===== src/rtl/lfsr_seq_gen.sv =====
// LFSR sequence generator: fills a DEPTH-entry RAM with consecutive LFSR samples per run.
// Optional LFSR_ZERO_GUARD_EN: an all-zero seed or state is replaced by SEED (no lock-up).
module lfsr_seq_gen #(
  parameter int unsigned             LFSR_W = 16,
  parameter int unsigned             DATA_W = 4,
  parameter int unsigned             DEPTH  = 32,
  parameter int unsigned             ADDR_W = $clog2(DEPTH),
  parameter logic [LFSR_W-1:0]       TAPS   = 16'hB400,
  parameter logic [LFSR_W-1:0]       SEED   = 16'hBEEF
) (
  input  logic              clk,
  input  logic              rst,
  input  logic              start,
  input  logic              seed_valid,
  input  logic [LFSR_W-1:0] seed,
  output logic              busy,
  output logic              finish,
  output logic              wr_en,
  output logic [ADDR_W-1:0] wr_addr,
  output logic [DATA_W-1:0] wr_data,
  input  logic [ADDR_W-1:0] rd_addr,
  output logic [DATA_W-1:0] rd_data
);

  typedef enum logic [1:0] {
    IDLE = 2'd0,
    RUN  = 2'd1,
    DONE = 2'd2
  } state_t;

  localparam logic [ADDR_W-1:0] LAST_ADDR = ADDR_W'(DEPTH - 1);

  state_t              state_q, state_d;
  logic [LFSR_W-1:0]   lfsr_q, lfsr_d;
  logic [ADDR_W-1:0]   addr_q, addr_d;
  logic [DATA_W-1:0]   rd_data_q;
  logic [LFSR_W-1:0]   lfsr_cur;
  logic [LFSR_W-1:0]   lfsr_next;
  logic [LFSR_W-1:0]   seed_eff;
  logic [DATA_W-1:0]   mem [DEPTH];

`ifdef LFSR_ZERO_GUARD_EN
  assign lfsr_cur = (lfsr_q == '0) ? SEED : lfsr_q;
  assign seed_eff = (seed == '0) ? SEED : seed;
`else
  assign lfsr_cur = lfsr_q;
  assign seed_eff = seed;
`endif

  assign lfsr_next = {lfsr_cur[LFSR_W-2:0], ^(lfsr_cur & TAPS)};

  // All outputs decode from registered state only, so inputs never reach them combinationally.
  assign busy    = (state_q != IDLE);
  assign finish  = (state_q == DONE);
  assign wr_en   = (state_q == RUN);
  assign wr_addr = addr_q;
  assign wr_data = lfsr_cur[DATA_W-1:0];
  assign rd_data = rd_data_q;

  always_comb begin
    state_d = state_q;
    lfsr_d  = lfsr_q;
    addr_d  = addr_q;
    unique case (state_q)
      IDLE: begin
        if (seed_valid) lfsr_d = seed_eff;
        if (start)      state_d = RUN;
      end
      RUN: begin
        lfsr_d = lfsr_next;
        addr_d = addr_q + 1'b1;
        if (addr_q == LAST_ADDR) state_d = DONE;
      end
      DONE: begin
        addr_d  = '0;
        state_d = IDLE;
      end
      default: state_d = IDLE;
    endcase
  end

  always_ff @(posedge clk) begin
    if (!rst) begin
      state_q   <= IDLE;
      lfsr_q    <= SEED;
      addr_q    <= '0;
      rd_data_q <= '0;
    end else begin
      state_q   <= state_d;
      lfsr_q    <= lfsr_d;
      addr_q    <= addr_d;
      rd_data_q <= mem[rd_addr];
    end
  end

  // RAM has no reset; a write coinciding with reset is dropped along with the aborted run.
  always_ff @(posedge clk) begin
    if (rst && state_q == RUN) mem[addr_q] <= wr_data;
  end

endmodule


===== config.mk =====
export PLATFORM = asap7
export DESIGN_NAME = lfsr_seq_gen
export DESIGN_NICKNAME = d
export VERILOG_FILES = /design/src/rtl/lfsr_seq_gen.sv
export SDC_FILE = /design/constraint.sdc
export NUM_CORES = 1
export LEC_CHECK = 0
export BUFFER_PORTS_ARGS = -buffer_cell BUFx2_ASAP7_75t_R
export CORE_MARGIN = 1.5
export CORE_UTILIZATION = 46
export CORNER = WC
export DETAILED_ROUTE_END_ITERATION = 8
export GPL_TIMING_DRIVEN = 0
export HOLD_SLACK_MARGIN = 5.0
export PLACE_DENSITY = 0.69
export SLEW_MARGIN = 30
export SYNTH_ARGS = -nofsm -noshare
export SYNTH_HDL_FRONTEND = slang
export SYNTH_SLANG_ARGS = --single-unit

===== constraint.sdc =====
# times in ps, capacitances in fF
create_clock -name clk -period 1050 [get_ports clk]
set_input_delay 157.5 -clock clk [delete_from_list [all_inputs] [get_ports clk]]
set_output_delay 157.5 -clock clk [all_outputs]
set_load 2 [all_outputs]

==> results of run 1 <==
==> per-stage QoR <==
stage | utilization | setup WS (ps) | hold slack, ps | instance area (µm²)
2_1_floorplan | - | 569 | 81.0 | 112
3_3_place_gp | 0.493 | 489 | 85.2 | 119
3_5_place_dp | 0.493 | 490 | 84.0 | 119
4_1_cts | 0.524 | 420 | 86.1 | 126
5_1_grt | 0.524 | 400 | 84.7 | 126
6_report | 0.524 | 425 | 87.6 | 126
==> placed cells by master, fill, tap and decap left out, drive strengths merged, types with 2 or more instances in the layout <==
| master | count |
|---|---|
| NAND2 | 172 |
| DFFHQN | 155 |
| OA21 | 146 |
| BUF | 136 |
| INV | 85 |
| OA211 | 61 |
| AO21 | 49 |
| OR3 | 42 |
| AND2 | 24 |
| NOR2 | 17 |
| OAI21 | 17 |
| AND3 | 13 |
| OR2 | 11 |
| OR4 | 6 |
| OR5 | 5 |
| AO221 | 5 |
| XNOR2 | 3 |
| AND4 | 3 |
| AND5 | 3 |
| AO222 | 2 |
| AOI211 | 2 |
| AO33 | 2 |
==> how the worst min path moves through the flow <==
| stage | slack (ps) | cells after the start | to |
|---|---|---|---|
| 2_1_floorplan | 81 | 1 | lfsr_cur[8] |
| 3_3_place_gp | 85 | 1 | lfsr_cur[14] |
| 3_5_place_dp | 84 | 1 | lfsr_cur[14] |
| 4_1_cts | 86 | 1 | lfsr_cur[14] |
| 5_1_grt | 85 | 3 | state_q[0] |
| 6_report | 88 | 1 | lfsr_cur[14] |
==> logic make-up after synthesis <==
logic type / Yosys count
flip-flops: 155
AO/OA/AOI/OAI: 287
AND/OR/NAND/NOR: 296
XOR/XNOR: 4
buffers and inverters: 152
==> registers in the layout, indices dropped and copies added, names as in the netlist <==
name      count
lfsr_cur     16
wr_addr       5
rd_data       4
state_q       2
mem         128
==> layer usage <==
| metal | vias up | share of wire | routed length, µm | track usage |
|---|---|---|---|---|
| M1 | 3129 | - | - | - |
| M3 | 465 | 0.48 | 1220 | 0.176 |
| M5 | 0 | 0.010 | 26 | 0.0145 |
| M7 | - | 0 | 0 | 0 |
| M4 | 36 | 0.093 | 236 | 0.0223 |
| M2 | 4434 | 0.42 | 1060 | 0.221 |
| M6 | 0 | 0 | 0 | 0 |
==> where the power goes <==
part,internal [mW],switching (mW),total [mW]
Sequential,0.145,0.00332,0.149
Clock,0.111,0.0574,0.169
Combinational,0.0217,0.0219,0.0446
==> area by class of cell <==
type	instances	area, µm²
clock inverter	5	0.496
timing repair buffer	38	2.77
multi-input combinational	587	57.5
inverter	80	3.51
buffer	72	6.23
tap	114	3.32
fill	1250	114
sequential	155	45.2
clock buffer	26	6.75
==> worst max-delay path: stages (launching register included) <==
cell      delay (ps)
DFFHQNx1          88
BUFx2             60
NAND2x1           69
BUFx2             69
INVx1             19
BUFx2             35
==> impl_metrics.toml, run 1 <==
[status]
outcome = "finished clean"

[pwr]
power_density_nw_per_um2 = 2880
ir_drop_mv = 2.55
finalPower_mw = 0.363
p_leak_nw = 1620

[clocking]
cts_setup_buffers = 0
cts_resized = 0
clk_latency_ps = 126
numClockSinks = 155
cts.path.max_buffers = 2
cts_tree = "done"
htree_levels = 4
cts_root_buf = "BUFx4"
clkTransAtPathRegs_ps = 25
cts_hold_buf = 0
cts_buffers = 17

[sta]
min_period_ps = 625
max_freq_mhz = 1600
fin_setup_tns_ps = 0
finalCritPeriodShare = 0.596
finalHoldViolCount = 0
grt_setup_unrepaired = "false"
slew_violations = 0
tightestPinTransition_ps = 153
slew_headroom = 0.522
setup-violations-final = 0
fin_skew_ps = 8.65

[drt]
drc_errors = 0
drtIter0Drc = 211
viasPerCell = 7.49
drt_pass1_iterations = 4
finalWirelength_mm = 2.55
vias = 8064
routedWlPerCell_um = 2.36
ant_nets = 0

[critical_path]
criticalPathCategory = "reg -> out"
critical_path.startpoint = "state_q[1]"
r2r_setup_slack_ps = 576
worstPathArrival_ps = 468
reg2reg_depth = 6
path_max_fanout = 10
crit_end = "wr_en"
cp.required_ps = 893
critPathCaptureType = "output port"
r2r-start = "state_q[0]"
startpoint_type = "register"
timing.rr.end = "mem[30][2]"

[placed_design]
dpl.cell_count = 1046
gp_congestion = 0.592
dpl.hpwl_mm = 1.80
placement.io_buffers = 38

[synthesis]
synth.most_common_cell = "NAND2x1"
ys_types = 31
netlist_instances = 894
synth_area_um2 = 112
yosys-top-cells-area = "DFFHQNx1 (40%), NAND2x1 (13%), OA21x2 (13%), OA211x2 (6.3%), AO21x1 (3.8%)"
synthAdderAreaFrac = 0
synthArstFlopShare = 0
synth.ff_latch_count = 155
synth_compound_area_frac = 0.271
yosys_warnings = 1
dominantRegCellSynth = "DFFHQNx1"
synth_common_cells = "NAND2x1 (172), DFFHQNx1 (155), OA21x2 (146)"
synth_comb_area_leader = "compound AO/OA/AOI/OAI gates"
synthSimpleGateAreaFrac = 0.235
synth_nets = 919
synth_xor_area_frac = 0.00571
synth_top_cell_by_area = "DFFHQNx1"
syn_avg_cell_area_um2 = 0.126
synth_top_area_share = 0.402
seq_area_frac_synth = 0.402

[floorplan]
die_h_um = 18.6
coreArea_um2 = 240
dieWidth_um = 18.6
rows = 57
dieArea_um2 = 347
start_util = 0.468
boundaryPins = 41

[cells_and_area]
stdcell_count = 1077
area_growth_syn_to_layout_pct = 11.9
num-nets-final = 976
antenna_cells = 0
drive_above_1_share = 0.409

[grt]
grt_pass1_vias = 7156
overflow = 0
grt_max_degree = 17
track_usage = 0.0891
grt_pass1_wl_mm = 3.89

[worst_hold_path]
hp-start = "lfsr_cur[14]"
hold_class = "reg -> reg"

[flow_run]
maxCapViolCount = 0
Power figures use the tool's default switching activity.
==> run 2, diff against run 1 <==
--- a/config.mk
+++ b/config.mk
@@ -12,7 +12,7 @@
 export DETAILED_ROUTE_END_ITERATION = 8
 export GPL_TIMING_DRIVEN = 0
 export HOLD_SLACK_MARGIN = 5.0
-export PLACE_DENSITY = 0.69
+export PLACE_DENSITY = 0.71
 export SLEW_MARGIN = 30
 export SYNTH_ARGS = -nofsm -noshare
 export SYNTH_HDL_FRONTEND = slang
==> constraint.sdc (replaced) <==
# times in ps, capacitances in fF
create_clock -name clk -period 522 [get_ports clk]
set_input_delay 78.3 -clock clk [delete_from_list [all_inputs] [get_ports clk]]
set_output_delay 78.3 -clock clk [all_outputs]
set_load 2 [all_outputs]
==> impl_metrics.toml, run 2 (synthesis gave the netlist of run 1 again) <==
[cells_and_area]
drive_above_1_share = 0.412
regMostFlops = "mem"
area_growth_syn_to_layout_pct = 11.3
final_common_cell = "NAND2x1"
num-nets-final = 976
stdcell_area_um2 = 125
largest_reg_flops = 128
layout_common_cells = "NAND2x1 (171), DFFHQNx1 (155), OA21x2 (146), BUFx2 (91), INVx1 (77)"
antenna_cells = 0

[worst_hold_path]
hold_class = "in -> reg"

[sta]
tightestPinTransition_ps = 165
fin_skew_ps = 9.39
min_period_ps = 493
setup-violations-final = 0
finalHoldViolCount = 0
slew_violations = 0
max_freq_mhz = 2030
slew_headroom = 0.483
fin_setup_tns_ps = 0
finalCritPeriodShare = 0.944
grt_setup_unrepaired = "false"
postLayoutSetupSlackWorst_ps = 29.4

[drt]
highest_layer = "M5"
drc_errors = 0
drt_pass1_iterations = 4
wl_m4_um = 230
routedWlPerCell_um = 2.33
finalWirelength_mm = 2.51
vias = 8089
wl_m3_mm = 1.17
drtIter0Drc = 236
viasPerCell = 7.51
ant_nets = 0
m2_length_mm = 1.08

[floorplan]
dieArea_um2 = 347
dieWidth_um = 18.6
rows = 57
start_util = 0.468
die_h_um = 18.6
coreArea_um2 = 240
boundaryPins = 41

[critical_path]
cp.required_ps = 444
startpoint_type = "register"
path_max_fanout = 10
criticalPathCategory = "reg -> out"
worstPathArrival_ps = 414
critPathCaptureType = "output port"

[clocking]
cts_root_buf = "BUFx4"
cts_tree = "done"
clk_latency_ps = 127
clkTransAtPathRegs_ps = 24
htree_levels = 4
cts_hold_buf = 0
cts.path.max_buffers = 2
cts_buffers = 17
numClockSinks = 155

[placed_design]
place_area_um2 = 119
placement.io_buffers = 38
gp_congestion = 0.584
preCtsSetupSlack_ps = 50.1
dpl.hpwl_mm = 1.77

[pwr]
ir_drop_mv = 4.13
p_leak_nw = 1600
power_density_nw_per_um2 = 5510
finalPower_mw = 0.690

[grt]
overflow = 0
grt_pass1_wl_mm = 3.78
track_usage = 0.0871
grt_pass1_vias = 7050
grt_max_degree = 19

[status]
outcome = "finished clean"

[flow_run]
maxCapViolCount = 0
## run 2: changes by cell type in the layout (fill, tap and decap cells not counted), sizes merged
cell     before  now
CKINVDC       0    1
INV          85   82
BUF         136  138
## run 2: repair_timing
action                                  4_1_cts  5_1_grt
pin swaps                                     0        0
gates resized for setup                       1        3
setup buffers                                 1        0
endpoints found under the setup margin        1        3
## run 2: cell type report
type | count | area (µm²)
sequential | 155 | 45.2
clock inverter | 3 | 0.496
clock buffer | 28 | 6.07
tap | 114 | 3.32
multi-input combinational | 587 | 57.5
inverter | 80 | 3.54
fill | 1228 | 115
buffer | 71 | 6.17
timing repair buffer | 39 | 2.84
## run 2: final timing paths
| path | start | to | slack [ps] | cells past startpoint |
|---|---|---|---|---|
| worst min register to register | lfsr_cur[14] | lfsr_cur[14] | 86 | 1 |
| worst max register to register | wr_addr[1] | mem[16][3] | 54 | 5 |
| worst max-delay path | lfsr_cur[0] | wr_data[0] | 29 | 4 |
| worst min-delay path | start | state_q[0] | 10 | 3 |
## run 2: worst max-delay path, cell delays in order (launching register included)
cell	delay (ps)
DFFHQNx1	85
INVx1	61
BUFx2	72
BUFx2	39
BUFx2	30
## run 2: metal layers
| metal | global-route usage | vias to the layer above |
|---|---|---|
| M1 | - | 3129 |
| M2 | 0.218 | 4472 |
| M3 | 0.169 | 453 |
| M4 | 0.0221 | 35 |
| M5 | 0.0151 | 0 |
| M6 | 0 | 0 |
| M7 | 0 | - |
## run 2: power by group
group          internal, mW  switching, mW  leakage (nW)
clock network         0.193          0.108           131
logic                0.0438         0.0444           999
registers             0.293        0.00655           469
total                 0.529          0.159          1600
## run 2: metrics by stage
stage	instances	util	hold WS, ps
floorplan	894	-	81.0
global placement	1046	0.493	85.3
detailed placement	1046	0.493	83.8
CTS	1077	0.521	8.57
global route	1077	0.521	6.28
finish	1077	0.521	9.55
==> run 3, diff against run 2 <==
--- a/config.mk
+++ b/config.mk
@@ -12,6 +12,7 @@
 export DETAILED_ROUTE_END_ITERATION = 8
 export GPL_TIMING_DRIVEN = 0
 export HOLD_SLACK_MARGIN = 5.0
+export MAX_ROUTING_LAYER = M5
 export PLACE_DENSITY = 0.71
 export SLEW_MARGIN = 30
 export SYNTH_ARGS = -nofsm -noshare
==> impl_metrics.toml, run 3 (synthesis gave the netlist of run 1 again) <==
[drt]
drt_pass1_iterations = 4
drtIter0Drc = 249
wl_m3_mm = 1.18
finalWirelength_mm = 2.52
routedWlPerCell_um = 2.34
ant_nets = 0
vias = 8129
wl_m4_um = 220
drc_errors = 0
viasPerCell = 7.55
m2_length_mm = 1.09

[sta]
tightestPinTransition_ps = 158
finalCritPeriodShare = 0.946
grt_setup_unrepaired = "false"
min_period_ps = 494
fin_skew_ps = 8.51
max_freq_mhz = 2020
setup-violations-final = 0
fin_setup_tns_ps = 0
slew_headroom = 0.506
slew_violations = 0
finalHoldViolCount = 0

[critical_path]
crit_end = "wr_data[0]"
critical_path.startpoint = "lfsr_cur[0]"
r2r-start = "wr_addr[1]"
startpoint_type = "register"
timing.rr.end = "mem[12][3]"
critPathCaptureType = "output port"
worstPathArrival_ps = 416
r2r_setup_slack_ps = 59
path_max_fanout = 10
cp.required_ps = 444
criticalPathCategory = "reg -> out"
reg2reg_depth = 5

[cells_and_area]
layout_common_cells = "NAND2x1 (171), DFFHQNx1 (155), OA21x2 (146), BUFx2 (91), INVx1 (77)"
seqCellArea_um2 = 45.2
largest_reg_flops = 128
n_fill_cell = 1228
final_common_cell = "NAND2x1"
regMostFlops = "mem"
drive_above_1_share = 0.412
multiInputGateArea_um2 = 57.5
antenna_cells = 0
area_growth_syn_to_layout_pct = 11.3
num-nets-final = 976
stdcell_area_um2 = 125

[floorplan]
dieWidth_um = 18.6
coreArea_um2 = 240
rows = 57
dieArea_um2 = 347
start_util = 0.468
die_h_um = 18.6
boundaryPins = 41

[clocking]
cts.path.max_buffers = 2
numClockSinks = 155
clkTransAtPathRegs_ps = 24
cts_buffers = 17
cts_tree = "done"
clk_latency_ps = 125
cts_hold_buf = 0
htree_levels = 4
cts_root_buf = "BUFx4"

[grt]
grt_pass1_vias = 7061
grtUsagem4 = 0.0185
use_m2 = 0.221
overflow = 0
track_usage = 0.113
grt_max_degree = 19
grt_pass1_wl_mm = 3.77
grtUsagem3 = 0.169
grt_busiest_layer = "M2"

[worst_hold_path]
hold_class = "in -> reg"
whs_path_depth = 3

[pwr]
finalPower_mw = 0.690
power_density_nw_per_um2 = 5510
p_leak_nw = 1600
ir_drop_mv = 4.12

[placed_design]
place_area_um2 = 119
gp_congestion = 0.642
placement.io_buffers = 38
dpl.hpwl_mm = 1.77

[flow_run]
maxCapViolCount = 0

[status]
outcome = "finished clean"
## run 3: cell counts in the layout (fill, tap and decap cells not counted)
No cell type changed its count.
## run 3: what timing repair did
item                       4_1_cts  5_1_grt
setup endpoints to repair        1        3
gates cloned                     0        0
setup buffers                    1        0
resized for setup                1        3
## run 3: how the worst min path moves through the flow
| stage | start | endpoint | slack [ps] |
|---|---|---|---|
| after floorplan | lfsr_cur[8] | lfsr_cur[8] | 81 |
| after global placement | lfsr_cur[14] | lfsr_cur[14] | 85 |
| after detailed placement | lfsr_cur[14] | lfsr_cur[14] | 84 |
| after CTS | start | state_q[0] | 9 |
| after global routing | start | state_q[0] | 7 |
| final | start | state_q[0] | 11 |
## run 3: power breakdown
group / total (mW) / leakage, nW / switching [mW] / internal, mW
Sequential: 0.300 / 469 / 0.00653 / 0.293
Clock: 0.301 / 131 / 0.108 / 0.193
Combinational: 0.0892 / 999 / 0.0444 / 0.0438
Total: 0.690 / 1600 / 0.159 / 0.529
## run 3: final cells by class
class                      instances  area share
multi-input combinational        587       0.460
sequential                       155       0.361
buffer                            71      0.0493
clock buffer                      28      0.0485
inverter                          80      0.0283
tap                              114      0.0266
timing repair buffer              39      0.0227
clock inverter                     3     0.00396
## run 3: worst max-delay path, cell delays in order, from the launching register on
cell	delay, ps
DFFHQNx1	85
INVx1	63
BUFx2	73
BUFx2	39
BUFx2	30
## run 3: metrics by stage
stage	hold WS (ps)	instances	setup slack, ps	utilization
detailed placement	83.8	1046	50.0	0.493
global placement	85.3	1046	49.0	0.493
global route	6.51	1077	10.5	0.521
floorplan	81.0	894	109	-
CTS	8.52	1077	10.2	0.521
finish	11.1	1077	28.0	0.521
## run 3: metal layers
layer | vias to the layer above | part of all wire
M1 | 3129 | -
M5 | 0 | 0.012
M2 | 4489 | 0.43
M3 | 478 | 0.47
M4 | 33 | 0.087
M7 | - | 0
M6 | 0 | 0
